===== config.mk =====
export PLATFORM = asap7
export DESIGN_NAME = aqp_esp_uart_rx
export DESIGN_NICKNAME = d
export VERILOG_FILES = /design/src/rtl/aqp_esp_uart_pkg.sv /design/src/rtl/aqp_sync_fifo.sv /design/src/rtl/aqp_esp_uart_rx.sv
export SDC_FILE = /design/constraint.sdc
export NUM_CORES = 1
export LEC_CHECK = 0
export BUFFER_PORTS_ARGS = -buffer_cell BUFx2_ASAP7_75t_R
export CORE_MARGIN = 1
export CORE_UTILIZATION = 43
export CORNER = BC
export CTS_BUF_LIST = BUFx8_ASAP7_75t_R
export DETAILED_ROUTE_END_ITERATION = 8
export PLACE_DENSITY = 0.61
export SYNTH_ARGS = -nofsm -noshare
export SYNTH_HDL_FRONTEND = slang
export SYNTH_SLANG_ARGS = --single-unit
export TNS_END_PERCENT = 20

===== constraint.sdc =====
# times in ps, capacitances in fF
create_clock -name clk -period 300 [get_ports clk]
set_clock_uncertainty 10 [all_clocks]
set_input_delay 30 -clock clk [delete_from_list [all_inputs] [get_ports clk]]
set_output_delay 30 -clock clk [all_outputs]
set_load 0.5 [all_outputs]

===== src/rtl/aqp_esp_uart_pkg.sv =====
// Shared constants and receiver state encoding for the ESP32 UART link (8N1, LSB first).
package aqp_esp_uart_pkg;

    localparam int UART_DATA_BITS    = 8;
    localparam int UART_CLKS_PER_BIT = 8;

    typedef enum logic [2:0] {
        ST_IDLE  = 3'd0,
        ST_START = 3'd1,
        ST_DATA  = 3'd2,
        ST_STOP  = 3'd3,
        ST_BREAK = 3'd4
    } uart_rx_state_e;

endpackage


===== src/rtl/aqp_sync_fifo.sv =====
// Single-clock first-word-fall-through FIFO with occupancy output and drop indication.
module aqp_sync_fifo #(
    parameter int WIDTH      = 8,
    parameter int DEPTH_LOG2 = 3
) (
    input  logic                  clk,
    input  logic                  reset,
    input  logic                  push,
    input  logic [WIDTH-1:0]      push_data,
    input  logic                  pop,
    output logic [WIDTH-1:0]      head_data,
    output logic                  head_valid,
    output logic [DEPTH_LOG2:0]   level,
    output logic                  push_drop
);

    localparam int DEPTH = 1 << DEPTH_LOG2;
    localparam logic [DEPTH_LOG2:0]   FULL_LEVEL = (DEPTH_LOG2 + 1)'(DEPTH);
    localparam logic [DEPTH_LOG2:0]   LVL_ZERO   = (DEPTH_LOG2 + 1)'(0);
    localparam logic [DEPTH_LOG2:0]   LVL_ONE    = (DEPTH_LOG2 + 1)'(1);
    localparam logic [DEPTH_LOG2-1:0] PTR_ZERO   = DEPTH_LOG2'(0);
    localparam logic [DEPTH_LOG2-1:0] PTR_ONE    = DEPTH_LOG2'(1);

    logic [WIDTH-1:0]      mem_q [DEPTH];
    logic [DEPTH_LOG2-1:0] wr_ptr_q, wr_ptr_d;
    logic [DEPTH_LOG2-1:0] rd_ptr_q, rd_ptr_d;
    logic [DEPTH_LOG2:0]   level_q, level_d;
    logic                  full_s, empty_s, pop_ok_s, push_ok_s;

    // A push into a full FIFO is accepted only when a pop frees the head slot in the same cycle.
    always_comb begin
        full_s    = (level_q == FULL_LEVEL);
        empty_s   = (level_q == LVL_ZERO);
        pop_ok_s  = pop && !empty_s;
        push_ok_s = push && (!full_s || pop_ok_s);
        push_drop = push && full_s && !pop_ok_s;
        wr_ptr_d  = push_ok_s ? (wr_ptr_q + PTR_ONE) : wr_ptr_q;
        rd_ptr_d  = pop_ok_s  ? (rd_ptr_q + PTR_ONE) : rd_ptr_q;
        case ({push_ok_s, pop_ok_s})
            2'b10:   level_d = level_q + LVL_ONE;
            2'b01:   level_d = level_q - LVL_ONE;
            default: level_d = level_q;
        endcase
    end

    // Pointer and occupancy registers.
    always_ff @(posedge clk or posedge reset) begin
        if (reset) begin
            wr_ptr_q <= PTR_ZERO;
            rd_ptr_q <= PTR_ZERO;
            level_q  <= LVL_ZERO;
        end else begin
            wr_ptr_q <= wr_ptr_d;
            rd_ptr_q <= rd_ptr_d;
            level_q  <= level_d;
        end
    end

    // Storage array; contents are don't-care until written.
    always_ff @(posedge clk) begin
        if (push_ok_s) begin
            mem_q[wr_ptr_q] <= push_data;
        end
    end

    assign head_data  = mem_q[rd_ptr_q];
    assign head_valid = !empty_s;
    assign level      = level_q;

endmodule


===== src/rtl/aqp_esp_uart_rx.sv =====
// ESP32 UART 8N1 receiver feeding an FWFT RX FIFO, with sticky overflow/framing flags.
// Define AQP_ESP_UART_RX_RTS_EN to drive uart_rts from the FIFO level; otherwise uart_rts is 0.
module aqp_esp_uart_rx
    import aqp_esp_uart_pkg::*;
#(
    parameter int CLKS_PER_BIT    = UART_CLKS_PER_BIT,
    parameter int FIFO_DEPTH_LOG2 = 3,
    parameter int RTS_THRESHOLD   = 6
) (
    input  logic                        clk,
    input  logic                        reset,
    input  logic                        uart_rxd,
    output logic [UART_DATA_BITS-1:0]   rx_data,
    output logic                        rx_valid,
    input  logic                        rx_ready,
    output logic [FIFO_DEPTH_LOG2:0]    rx_level,
    output logic                        rx_overflow,
    output logic                        rx_framing_err,
    input  logic                        status_clr,
    output logic                        uart_rts
);

    localparam int CNT_W = $clog2(CLKS_PER_BIT);
    localparam int IDX_W = $clog2(UART_DATA_BITS);
    localparam int LVL_W = FIFO_DEPTH_LOG2 + 1;
    localparam logic [CNT_W-1:0] HALF_LOAD = CNT_W'(CLKS_PER_BIT / 2 - 1);
    localparam logic [CNT_W-1:0] FULL_LOAD = CNT_W'(CLKS_PER_BIT - 1);
    localparam logic [CNT_W-1:0] CNT_ZERO  = CNT_W'(0);
    localparam logic [CNT_W-1:0] CNT_ONE   = CNT_W'(1);
    localparam logic [IDX_W-1:0] IDX_ZERO  = IDX_W'(0);
    localparam logic [IDX_W-1:0] IDX_ONE   = IDX_W'(1);
    localparam logic [IDX_W-1:0] LAST_BIT  = IDX_W'(UART_DATA_BITS - 1);

    if (CLKS_PER_BIT < 4 || (CLKS_PER_BIT % 2) != 0 ||
        RTS_THRESHOLD > (1 << FIFO_DEPTH_LOG2)) begin : g_bad_cfg
        $error("aqp_esp_uart_rx: unsupported parameter combination");
    end

    logic [1:0]                sync_q, sync_d;
    uart_rx_state_e            state_q, state_d;
    logic [CNT_W-1:0]          cnt_q, cnt_d;
    logic [IDX_W-1:0]          bit_idx_q, bit_idx_d;
    logic [UART_DATA_BITS-1:0] shift_q, shift_d;
    logic                      ovf_q, ovf_d;
    logic                      ferr_q, ferr_d;
    logic                      rxd_s, cnt_zero_s, push_s, ferr_evt_s, fifo_drop_s;

    assign rxd_s      = sync_q[1];
    assign cnt_zero_s = (cnt_q == CNT_ZERO);
    assign sync_d     = {sync_q[0], uart_rxd};

    // Two-flop synchronizer; idles high so reset does not look like a start bit.
    always_ff @(posedge clk or posedge reset) begin
        if (reset) begin
            sync_q <= 2'b11;
        end else begin
            sync_q <= sync_d;
        end
    end

    // Frame receiver next state; the counter is reloaded on every state entry and counts down to zero.
    always_comb begin
        state_d    = state_q;
        cnt_d      = cnt_q;
        bit_idx_d  = bit_idx_q;
        shift_d    = shift_q;
        push_s     = 1'b0;
        ferr_evt_s = 1'b0;
        case (state_q)
            ST_IDLE: begin
                if (!rxd_s) begin
                    state_d = ST_START;
                    cnt_d   = HALF_LOAD;
                end else begin
                    cnt_d = CNT_ZERO;
                end
            end
            ST_START: begin
                if (cnt_zero_s) begin
                    if (!rxd_s) begin
                        state_d   = ST_DATA;
                        cnt_d     = FULL_LOAD;
                        bit_idx_d = IDX_ZERO;
                    end else begin
                        state_d = ST_IDLE;
                    end
                end else begin
                    cnt_d = cnt_q - CNT_ONE;
                end
            end
            ST_DATA: begin
                if (cnt_zero_s) begin
                    shift_d[bit_idx_q] = rxd_s;
                    cnt_d              = FULL_LOAD;
                    if (bit_idx_q == LAST_BIT) begin
                        state_d   = ST_STOP;
                        bit_idx_d = IDX_ZERO;
                    end else begin
                        bit_idx_d = bit_idx_q + IDX_ONE;
                    end
                end else begin
                    cnt_d = cnt_q - CNT_ONE;
                end
            end
            ST_STOP: begin
                if (cnt_zero_s) begin
                    cnt_d = CNT_ZERO;
                    if (rxd_s) begin
                        push_s  = 1'b1;
                        state_d = ST_IDLE;
                    end else begin
                        ferr_evt_s = 1'b1;
                        state_d    = ST_BREAK;
                    end
                end else begin
                    cnt_d = cnt_q - CNT_ONE;
                end
            end
            ST_BREAK: begin
                if (rxd_s) begin
                    state_d = ST_IDLE;
                end else begin
                    state_d = ST_BREAK;
                end
            end
            default: begin
                state_d = ST_IDLE;
                cnt_d   = CNT_ZERO;
            end
        endcase
    end

    // Frame receiver state registers.
    always_ff @(posedge clk or posedge reset) begin
        if (reset) begin
            state_q   <= ST_IDLE;
            cnt_q     <= CNT_ZERO;
            bit_idx_q <= IDX_ZERO;
            shift_q   <= {UART_DATA_BITS{1'b0}};
        end else begin
            state_q   <= state_d;
            cnt_q     <= cnt_d;
            bit_idx_q <= bit_idx_d;
            shift_q   <= shift_d;
        end
    end

    aqp_sync_fifo #(
        .WIDTH      (UART_DATA_BITS),
        .DEPTH_LOG2 (FIFO_DEPTH_LOG2)
    ) u_fifo (
        .clk        (clk),
        .reset      (reset),
        .push       (push_s),
        .push_data  (shift_q),
        .pop        (rx_ready),
        .head_data  (rx_data),
        .head_valid (rx_valid),
        .level      (rx_level),
        .push_drop  (fifo_drop_s)
    );

    // A new error event in the same cycle as status_clr keeps the flag set.
    always_comb begin
        ovf_d  = (ovf_q  && !status_clr) || fifo_drop_s;
        ferr_d = (ferr_q && !status_clr) || ferr_evt_s;
    end

    // Sticky status flags.
    always_ff @(posedge clk or posedge reset) begin
        if (reset) begin
            ovf_q  <= 1'b0;
            ferr_q <= 1'b0;
        end else begin
            ovf_q  <= ovf_d;
            ferr_q <= ferr_d;
        end
    end

    assign rx_overflow    = ovf_q;
    assign rx_framing_err = ferr_q;

`ifdef AQP_ESP_UART_RX_RTS_EN
    logic rts_q, rts_d;

    assign rts_d = (rx_level >= LVL_W'(RTS_THRESHOLD));

    // Flow-control output lags the level by one cycle.
    always_ff @(posedge clk or posedge reset) begin
        if (reset) begin
            rts_q <= 1'b0;
        end else begin
            rts_q <= rts_d;
        end
    end

    assign uart_rts = rts_q;
`else
    assign uart_rts = 1'b0;
`endif

endmodule

Yosys cells after proc, flatten, opt, wreduce, memory -nomap -nowiden
Memory sizes are Yosys's and may differ from the RTL's.
Cells that the tools add are included.
W data, S select, Z words.
{ "op_classes": {"addsub": 6, "order_cmp": 2, "n_eq_ne": 15, "n_mux": 31, "bitwise_logic": 1, "n_reduce_logical": 23} }
{ "op_table": {"columns": ["cell", "count"], "rows": [
  ["$mux W3", 14],
  ["$pmux W3 S5", 2],
  ["$ne A2 B2 Y1 const B", 6],
  ["$add A3 B1 Y3 const B", 3],
  ["$mux W1", 9],
  ["$bwmux W8", 1],
  ["$pmux W4 S2", 1],
  ["$logic_and A1 B1 Y1", 7],
  ["$eq A3 B2 Y1 const B", 2],
  ["$eq A3 B3 Y1 const B", 2],
  ["$logic_not A3 Y1", 2],
  ["$pmux W3 S2", 1],
  ["$reduce_and A5 Y1", 1],
  ["$add A4 B1 Y4 const B", 1],
  ["$eq A4 B4 Y1 const B", 1],
  ["$logic_not A1 Y1", 4],
  ["$logic_not A4 Y1", 1],
  ["$lt A3 B4 Y1 const B", 1],
  ["$mux W2", 2],
  ["$reduce_and A2 Y1", 2],
  ["$reduce_and A4 Y1", 1],
  ["$reduce_bool A2 Y1", 2],
  ["$sub A4 B1 Y4 const B", 1],
  ["$demux W1 S3", 1],
  ["8 further kinds", 10]
]} }
{ "word_totals": {"register_bits": 31, "ram_bits": 64, "in_bits": 5, "output_inout_bits": 16, "wordCells": 89, "mem_count": 1} }
{ "memory_table": {"columns": ["memory", "depth", "width", "rd", "rd_ports_with_merged_regs", "write_ports", "line_no", "rtl"], "rows": [
  ["u_fifo.mem_q", 8, 8, 1, 0, 1, "aqp_sync_fifo.sv:24", "logic [WIDTH-1:0] mem_q [DEPTH];"]
]} }

Logic depth before layout (Yosys ltp)
Gate-level depths: netlist of run 1.
{ "depth": {"depth_word": 7, "ltp_mapped": 10, "depth_no_buf": 8} }

Modules after synthesis
A second synthesis of run 1 with hierarchy kept.
{ "unflattened": {"hier_cells": 586, "hier_area_um2": 74.008} }
{ "modules_own_cells": {"columns": ["mod", "n_inst", "cells_each", "area_per_inst_um2", "seq_area_each_um2"], "rows": [
  ["aqp_sync_fifo", 1, 453, 55.973, 22.453],
  ["aqp_esp_uart_rx", 1, 133, 18.035, 7.961]
]} }

Worst setup path after synthesis of run 1
No wires, ideal clock.
{ "synth_path": {"path_kind": "flip-flop to flip-flop", "start": "register cnt_q[1]", "end": "register u_fifo.level_q[2], in the netlist u_fifo.level[2]", "setup_time_ps": 14.7, "arrival_time_ps": 218.4, "t_required_ps": 275.3, "setup_slack_ps": 57.0, "path_stages_with_launch": 10, "path_buffers": 1, "synth_period_minus_slack_ps": 243.0, "cell_sequence": "DFFASRHQNx1 -> NAND3x2 -> OR5x1 -> BUFx6f -> NAND2x1 -> INVx1 -> FAx1 -> OR4x2 -> OA21x2 -> XNOR2x2"} }
{ "synth_via": {"elab_chain_len": 6, "elab_cells_between_ends": 8, "cone_classes": "eq/ne (2); mux (3); reduce/logical (3)"} }
{ "synth_rtl": {"columns": ["item", "line_no", "rtl"], "rows": [
  ["start, declared", "aqp_esp_uart_rx.sv:41", "logic [CNT_W-1:0] cnt_q, cnt_d;"],
  ["start signal, assigned", "aqp_esp_uart_rx.sv:142", "cnt_q <= cnt_d;"],
  ["$logic_not A3 Y1 (*)", "aqp_esp_uart_rx.sv:49", "assign cnt_zero_s = (cnt_q == CNT_ZERO);"],
  ["$mux W1 (*)", "aqp_esp_uart_rx.sv:106", "if (cnt_zero_s) begin"],
  ["$mux W1 (*)", "aqp_esp_uart_rx.sv:69", "case (state_q)"],
  ["$logic_and A1 B1 Y1 (*)", "aqp_sync_fifo.sv:35", "push_ok_s = push && (!full_s || pop_ok_s);"],
  ["$eq A2 B1 Y1 or $eq A2 B2 Y1 (tied branches)", "aqp_sync_fifo.sv:39", "case ({push_ok_s, pop_ok_s})"],
  ["$pmux W4 S2 or $reduce_bool A2 Y1 (tied branches)", null, null],
  ["end signal, assigned", "aqp_sync_fifo.sv:55", "level_q <= level_d;"],
  ["end, declared", "aqp_sync_fifo.sv:27", "logic [DEPTH_LOG2:0] level_q, level_d;"]
]} }
Every way passes the cells marked *; elsewhere a longest branch is shown, timed or not.
A chain may end at the register's enable or synchronous reset.

Worst setup path in the final report of run 1
{ "layout_path": {"start": "register u_fifo.rd_ptr_q[0]", "end": "output port rx_data[0]"} }
{ "layout_via": {"elab_chain_len": 1} }
{ "layout_rtl": {"columns": ["item", "line_no", "rtl"], "rows": [
  ["start, declared", "aqp_sync_fifo.sv:26", "logic [DEPTH_LOG2-1:0] rd_ptr_q, rd_ptr_d;"],
  ["start signal, assigned", "aqp_sync_fifo.sv:54", "rd_ptr_q <= rd_ptr_d;"],
  ["$mem_v2 Z8 W8", null, null],
  ["end, declared", "aqp_esp_uart_rx.sv:13", "output logic [UART_DATA_BITS-1:0] rx_data,"]
]} }
Every way passes these cells.

==> results of run 1 <==
## stage by stage
stage               instances  worst slack (ps)
floorplan                 563             56.98
global placement          649             45.17
detailed placement        649             41.24
CTS                       671             28.59
global route              671             22.07
finish                    671             27.96
## state kept, by name, indices dropped and copies added (netlist names), 2 cells and up
name	cells
u_fifo.mem_q	64
shift_q	8
u_fifo.level	4
bit_idx_q	3
cnt_q	3
state_q	3
u_fifo.rd_ptr_q	3
u_fifo.wr_ptr_q	3
sync_q	2
## cells by family after synthesis
kind of cell             synth area share
other                            0.001223
buffers and inverters             0.08009
AO/OA/AOI/OAI                      0.2284
flip-flops                         0.4251
AND/OR/NAND/NOR                    0.2419
adder cells (fa/ha/maj)          0.002853
XOR/XNOR                          0.02038
## power groups by stage
stage	logic [W]	registers, W	clock network [W]
6_report	0.000867	0.000828	0.000316
5_1_grt	0.000907	0.000839	0.000336
4_1_cts	0.000871	0.000829	0.000322
3_5_place_dp	0.000867	0.000844	0
3_3_place_gp	0.000860	0.000842	0
2_1_floorplan	0.000860	0.000733	0
## placed cells by master (no fill, tap or decap), drive strengths merged, types with 3 or more instances in the layout
cell type	instances
XNOR2	8
TIEHI	31
NOR2	11
AND4	14
OR4	8
AND3	7
AND2	55
OR3	21
OAI21	14
AO21	15
INV	58
BUF	49
AOI21	55
AO32	3
OR2	10
DFFHQN	64
NAND2	51
OA211	25
OA21	32
OR5	5
DFFASRHQN	31
## routing by layer
layer / global-route usage / wire length [µm] / up-vias
M1: - / - / 1822
M2: 0.1702 / 549 / 2614
M3: 0.1511 / 669 / 168
M4: 0.02626 / 87 / 12
M5: 0.01303 / 13 / 0
M6: 0 / 0 / 0
M7: 0 / 0 / -
## worst paths after layout
kind / end / slack (ps)
min in group clk: rx_overflow / 7
setup / recovery: rx_data[0] / 28
hold / removal: rx_overflow / 6
hold reg to reg: sync_q[1] / 22
setup reg to reg: u_fifo.mem_q[2][6] / 39
max in group asynchronous: sync_q[1] / 202
## worst reg2reg max path, delay by kind of cell (launching register included)
family | cells | stage delay [ps]
DFF | 1 | 63
and+or+nand+nor | 4 | 141
buffers and inverters | 1 | 27
AOI/OAI and AO/OA | 1 | 8
## final cells by class
class	count	area (µm²)	share of cell area
multi-input combinational	343	35.31	0.4566
timing repair buffer	39	3.106	0.04015
sequential	95	30.41	0.3932
tap	94	2.741	0.03544
tie	32	1.400	0.01810
clock inverter	6	0.3062	0.003959
clock buffer	10	1.750	0.02262
inverter	52	2.318	0.02997
## Yosys cell counts, drive strengths merged, types with 2 or more instances
cell type   n
AND2       55
AND3        7
AND4       14
AO21       15
AO32        3
AOI21      55
BUF        41
DFFASRHQN  31
DFFHQN     64
INV        52
NAND2      51
NOR2       11
NOR3        2
OA21       32
OA211      25
OAI21      14
OR2        10
OR3        21
OR4         8
OR5         5
XNOR2       8
==> impl_metrics.toml, run 1 <==
[clock_tree]
clkLatencyLatePin_ps = 42
htreeDepth = 3
cts_hold_buf = 6
cts_buffers = 9
clock-sinks = 95
root_buffer = "BUFx8"
clock_path_buffers = 2
post_cts.resized_instances = 0
path_clk_slew_ps = 13
cts_tree = "built"
cts_setup_buffers = 0

[placed_design]
io_buffers = 19
placed_area_um2 = 74.85
hpwl_um = 926.2
gp_congestion = 0.5369

[logic_synthesis]
yosys_warnings = 1
synth-seq-cells = 95
synth_top_area_cell = "DFFHQNx1"
syn_inst = 533
yosysUniqueCellTypes = 40
synthTopCellsByArea = "DFFHQNx1 (26%), DFFASRHQNx1 (16%), AOI21x1 (9.0%)"
synth_top_area_frac = 0.2609
synth_area_um2 = 71.54
synthArstFlopShare = 0.3263
synth_ff_type = "DFFHQNx1"
yosysSeqAreaShare = 0.4251
synth.avg_cell_area_um2 = 0.1342

[timing]
tns_ps = 0
max_slew.worst_pin.slew_ps = 98.18
rsz0062_at_grt = "false"
max-slew-margin-rel = 0.6932
max_freq_mhz = 3676
setup_violations = 0
slew_violations = 0
final_hold_viol_count = 0
post-route-period-util = 0.9068
timing.hold.ws_ps = 5.662
period_minus_slack_ps = 272.0

[pwr]
comb_power_share = 0.431
p_int_w = 0.001275
p_switching_w = 0.0007354
power_density_nw_per_um2 = 26000
vdd_drop_max_uv = 6075
switching_share = 0.3657
finalPower_w = 0.002011
power_leakage_nw = 46.78
power_frac_seq = 0.412
clkPwrFrac = 0.157

[route]
avgViaCountPerCell = 6.879
drtIter0Drc = 83
drcViolationCount = 0
ant_nets = 0
vias = 4616
routed_wl_mm = 1.319
wl_per_cell_um = 1.966
drt-pass1-iter-count = 4

[outcome]
outcome = "finished, final reports clean"

[global_routing]
grt_overflow_total = 0
grt_pass1_vias = 4125
grtUsageTotal = 0.07431
grt_pass1_wl_mm = 2.101
grt_max_degree = 21

[floorplanning]
io_pins = 21
core_area_um2 = 163.1
die-area_um2 = 222.0
rows = 47
die_h_um = 14.90
die_x_um = 14.90
initial_utilization = 0.4387

[setup_path]
startpoint_type = "register"
worstSetupPathType = "register to primary output"
crit_buf_inv = 2
cp.depth = 6
critPathArrivalTime_ps = 232
r2r-start = "cnt_q[0]"
crit_fanout = 18
critPathTopFamily = "flip-flops"
cpPeakStageDelay_ps = 66
cp_slowest_cell = "DFFASRHQNx1"
reg2reg_depth = 6
cp_cell_sequence = "BUFx3 > NAND2x1 > OA211x2 > OR3x1 > OA21x2 > BUFx2"
cp-startpoint = "u_fifo.rd_ptr_q[0]"
cp-end-kind = "primary output"
required_ps = 260

[cells_and_area]
drive_gt1_frac = 0.3380
layout.nets = 578
fillCellCount = 819
n_antenna_cell = 0
utilization = 0.4743
areaGrowthSynthToFinish_pct = 8.111
fin_area_um2 = 77.35

[run]
max-cap-violations = 0

[worst_hold_path]
min_path_type = "primary input to asynchronous set/reset pin"
No activity file was read; power rests on OpenSTA's default activity.
==> run 2, diff against run 1 <==
--- a/config.mk
+++ b/config.mk
@@ -6,6 +6,7 @@
 export NUM_CORES = 1
 export LEC_CHECK = 0
 export BUFFER_PORTS_ARGS = -buffer_cell BUFx2_ASAP7_75t_R
+export CORE_ASPECT_RATIO = 1.75
 export CORE_MARGIN = 1
 export CORE_UTILIZATION = 43
 export CORNER = BC
==> impl_metrics.toml, run 2 (synthesized netlist as in run 1, its figures left out) <==
[route]
avgViaCountPerCell = 6.376
wl_per_cell_um = 1.862
drcViolationCount = 0
vias = 4444
routed_wl_mm = 1.298
drt-pass1-iter-count = 4
drtIter0Drc = 61
ant_nets = 0

[clock_tree]
clock_path_buffers = 2
htreeDepth = 3
path_clk_slew_ps = 15
clock-sinks = 95
cts_setup_buffers = 0
root_buffer = "BUFx8"
cts_hold_buf = 5
post_cts.resized_instances = 0
clkLatencyLatePin_ps = 42
cts_buffers = 9
cts_tree = "built"

[floorplanning]
die-area_um2 = 224.0
die_x_um = 11.75
die_h_um = 19.06
rows = 62
io_pins = 21
initial_utilization = 0.4397
core_area_um2 = 162.7

[worst_hold_path]
min_path_type = "primary input to asynchronous set/reset pin"

[placed_design]
gp_congestion = 0.5433
io_buffers = 19
hpwl_um = 993.2
dp_worst_setup_slack_ps = 34.76

[pwr]
power_frac_seq = 0.408
power_leakage_nw = 46.63
clkPwrFrac = 0.164
vdd_drop_max_uv = 6141
power_density_nw_per_um2 = 25930
comb_power_share = 0.428
finalPower_w = 0.002029
switching_share = 0.3733
p_int_w = 0.001272
p_switching_w = 0.0007576

[cells_and_area]
top_register = "u_fifo.mem_q"
n_antenna_cell = 0
final_cell_mix = "DFFHQNx1 (64), AND2x2 (55), AOI21x1 (55)"
largest_register_ff_count = 64
drive_gt1_frac = 0.3386
areaGrowthSynthToFinish_pct = 9.395
layout.nets = 574
utilization = 0.4810
layout_commonest_cell = "DFFHQNx1"

[setup_path]
crit_fanout = 30
cp-startpoint = "u_fifo.rd_ptr_q[1]"
cp-end-kind = "primary output"
rr_endpoint = "u_fifo.mem_q[5][6]"
critPathArrivalTime_ps = 227
worstSetupPathType = "register to primary output"
r2r_slack_ps = 39
reg2reg_depth = 6
startpoint_type = "register"
required_ps = 260
r2r-start = "cnt_q[0]"
cp-endpoint = "rx_data[7]"

[timing]
rsz0062_at_grt = "false"
max_slew.worst_pin.slew_ps = 116.9
tns_ps = 0
setup_slack_ps = 32.89
max_freq_mhz = 3744
final_hold_viol_count = 0
max-slew-margin-rel = 0.6347
timing.hold.ws_ps = 0.7064
period_minus_slack_ps = 267.1
setup_violations = 0
post-route-period-util = 0.8904
slew_violations = 0

[global_routing]
grt_pass1_wl_mm = 2.093
grtUsageTotal = 0.07341
grt_overflow_total = 0
grt_max_degree = 32
grt_pass1_vias = 4302

[run]
max-cap-violations = 0

[outcome]
outcome = "finished, final reports clean"
[run 2: changes by cell type in the layout (fill, tap and decap cells not counted), sizes merged]
cell,previous run,this run
BUF,49,44
CKINVDC,0,1
[run 2: how the worst min path moves through the flow]
stage / startpoint / endpoint / slack (ps) / depth (start not counted)
global placement: sync_q[0] / sync_q[1] / 21 / 1
floorplan: uart_rxd / sync_q[0] / 10 / 0
finish: reset / u_fifo.level[2] / 0.7 / 3
detailed placement: uart_rxd / sync_q[0] / 21 / 1
global route: reset / u_fifo.level[2] / 2 / 3
CTS: reset / u_fifo.level[2] / 0.2 / 3
[run 2: per-stage QoR]
stage / std cells / cell area, µm²
2_1_floorplan: 563 / 72.86
3_3_place_gp: 676 / 75.52
3_5_place_dp: 676 / 75.52
4_1_cts: 697 / 78.27
5_1_grt: 697 / 78.27
6_report: 697 / 78.27
[run 2: power groups by stage]
stage / Combinational [W] / Clock (W) / Sequential (W)
floorplan: 0.000860 / 0 / 0.000733
global placement: 0.000864 / 0 / 0.000844
detailed placement: 0.000869 / 0 / 0.000846
CTS: 0.000873 / 0.000338 / 0.000830
global route: 0.000910 / 0.000351 / 0.000839
finish: 0.000869 / 0.000332 / 0.000828
[run 2: final cells by class]
class	count	area (µm²)
fill	827	84.45
multi-input combinational	343	35.31
sequential	95	30.41
tap	124	3.616
timing repair buffer	35	2.829
inverter	52	2.318
clock buffer	9	1.575
tie	32	1.400
clock inverter	7	0.8019
[run 2: layer usage]
| layer | up-vias | routed length [µm] | GRT usage | part of all wire |
|---|---|---|---|---|
| M7 | - | 0 | 0 | 0 |
| M6 | 0 | 0 | 0 | 0 |
| M5 | 0 | 34 | 0.02125 | 0.026 |
| M4 | 25 | 55 | 0.01737 | 0.042 |
| M3 | 126 | 754 | 0.1717 | 0.58 |
| M2 | 2479 | 453 | 0.1425 | 0.35 |
| M1 | 1814 | - | - | - |
[run 2: worst max-delay path, stage by stage (launching register included)]
cell and delay [ps]:
DFFASRHQNx1 52, BUFx3 32, OR2x2 28, OAI21x1 9, AO21x1 18, OA21x2 18, BUFx2 13
==> run 3, diff against run 2 <==
--- a/config.mk
+++ b/config.mk
@@ -8,11 +8,12 @@
 export BUFFER_PORTS_ARGS = -buffer_cell BUFx2_ASAP7_75t_R
 export CORE_ASPECT_RATIO = 1.75
 export CORE_MARGIN = 1
-export CORE_UTILIZATION = 43
+export CORE_UTILIZATION = 63
 export CORNER = BC
 export CTS_BUF_LIST = BUFx8_ASAP7_75t_R
 export DETAILED_ROUTE_END_ITERATION = 8
-export PLACE_DENSITY = 0.61
+export PLACE_DENSITY = 0.83
+export REMOVE_ABC_BUFFERS = 1
 export SYNTH_ARGS = -nofsm -noshare
 export SYNTH_HDL_FRONTEND = slang
 export SYNTH_SLANG_ARGS = --single-unit
==> impl_metrics.toml, run 3 (synthesized netlist as in run 1, its figures left out) <==
[outcome]
outcome = "finished, final reports clean"

[timing]
max_freq_mhz = 3527
final_hold_viol_count = 0
setup_slack_ps = 16.50
period_minus_slack_ps = 283.5
max_slew.worst_pin.slew_ps = 140.6
max-slew-margin-rel = 0.5606
slew_violations = 0
post-route-period-util = 0.9450
rsz0062_at_grt = "false"
tns_ps = 0
setup_violations = 0

[route]
wl_per_cell_um = 1.878
vias = 4602
m4_length_um = 65
drtIter0Drc = 86
wl_m3_um = 730
routed_wl_mm = 1.264
drt-m2-wl_um = 421
drt-pass1-iter-count = 4
avgViaCountPerCell = 6.838
ant_nets = 0
drcViolationCount = 0

[pwr]
finalPower_w = 0.002019
power_leakage_nw = 46.36
power_density_nw_per_um2 = 26180
vdd_drop_max_uv = 5905

[worst_hold_path]
min_path_type = "primary input to register"
hp-start = "status_clr"

[floorplanning]
die_h_um = 16.10
io_pins = 21
core_area_um2 = 110.1
rows = 51
initial_utilization = 0.6501
die-area_um2 = 161.8
die_x_um = 10.06

[cells_and_area]
top_register = "u_fifo.mem_q"
largest_register_ff_count = 64
fillCellCount = 567
layout_commonest_cell = "DFFHQNx1"
final_cell_mix = "DFFHQNx1 (64), AND2x2 (55), AOI21x1 (55)"
utilization = 0.7008
fin_area_um2 = 77.13
areaGrowthSynthToFinish_pct = 7.805
drive_gt1_frac = 0.3380
n_antenna_cell = 0
layout.nets = 572

[clock_tree]
cts_buffers = 9
path_clk_slew_ps = 14
clkLatencyLatePin_ps = 41
cts_setup_buffers = 0
clock-sinks = 95
cts_tree = "built"
post_cts.resized_instances = 0
cts_hold_buf = 5
root_buffer = "BUFx8"
clock_path_buffers = 2
htreeDepth = 3

[placed_design]
placed_area_um2 = 74.59
hpwl_um = 947.7
io_buffers = 19
dp_worst_setup_slack_ps = 39.31
gp_congestion = 0.5832

[run]
max-cap-violations = 0

[global_routing]
grt-busiest-layer = "M3"
m3_usage = 0.2375
grtUsageTotal = 0.1004
use_m4 = 0.01888
grt_pass1_vias = 4430
grt_max_degree = 34
grt_pass1_wl_mm = 2.086
use_m2 = 0.1907
grt_overflow_total = 0

[setup_path]
worstSetupPathType = "register to primary output"
r2r_slack_ps = 34
cpPeakStageDelay_ps = 44
cp_slowest_cell = "DFFASRHQNx1"
cp_cell_sequence = "BUFx3 > INVx1 > OA211x2 > AO21x1 > OA21x2 > BUFx2"
r2r-start = "cnt_q[0]"
cp-end-kind = "primary output"
cp-startpoint = "u_fifo.rd_ptr_q[0]"
critPathArrivalTime_ps = 244
crit_buf_inv = 3
required_ps = 260
critPathTopFamily = "compound AO/OA/AOI/OAI gates"
startpoint_type = "register"
crit_fanout = 25
==> run 3: metrics by stage <==
step / instances / hold WS [ps]
after detailed placement: 652 / 21.22
after global routing: 673 / 3.732
final: 673 / 7.006
after CTS: 673 / 4.909
after global placement: 652 / 21.25
after floorplan: 522 / 10.03
==> run 3: report_power, final <==
group,internal (W),leakage (nW),switching [W]
clock network,0.000160,1.80,0.000168
registers,0.000653,11.6,0.000169
logic,0.000460,33.0,0.000410
==> run 3: worst reg2reg max path, stage by stage, from the launching register on <==
cell and delay (ps):
DFFASRHQNx1 64, NAND3x2 14, OR5x1 50, NAND2x1 20
INVx1 16, FAx1 24, OR4x2 18, OA21x2 16
XNOR2x2 20
==> run 3: cell type report <==
cell class	instances	area (µm²)	share of cell area
Clock inverter	6	0.4228	0.005482
Timing Repair Buffer	33	2.537	0.03289
Multi-Input combinational cell	343	35.31	0.4578
Clock buffer	10	1.750	0.02268
Tie cell	32	1.400	0.01815
Inverter	52	2.318	0.03006
Tap cell	102	2.974	0.03856
Sequential cell	95	30.41	0.3943
==> run 3: final timing paths <==
kind,to,cells after the start
worst max-delay path,rx_data[0],6
max in group asynchronous,bit_idx_q[2],3
worst max register to register,u_fifo.level[2],8
worst min-delay path,rx_overflow,4
worst min register to register,sync_q[1],1
min in group asynchronous,u_fifo.level[3],2
==> run 3: per-layer routing <==
layer  up-vias  share of wire
M7           -              0
M6           0              0
M5           0          0.037
M4          31          0.051
M3         204           0.58
M2        2556           0.33
M1        1811              -
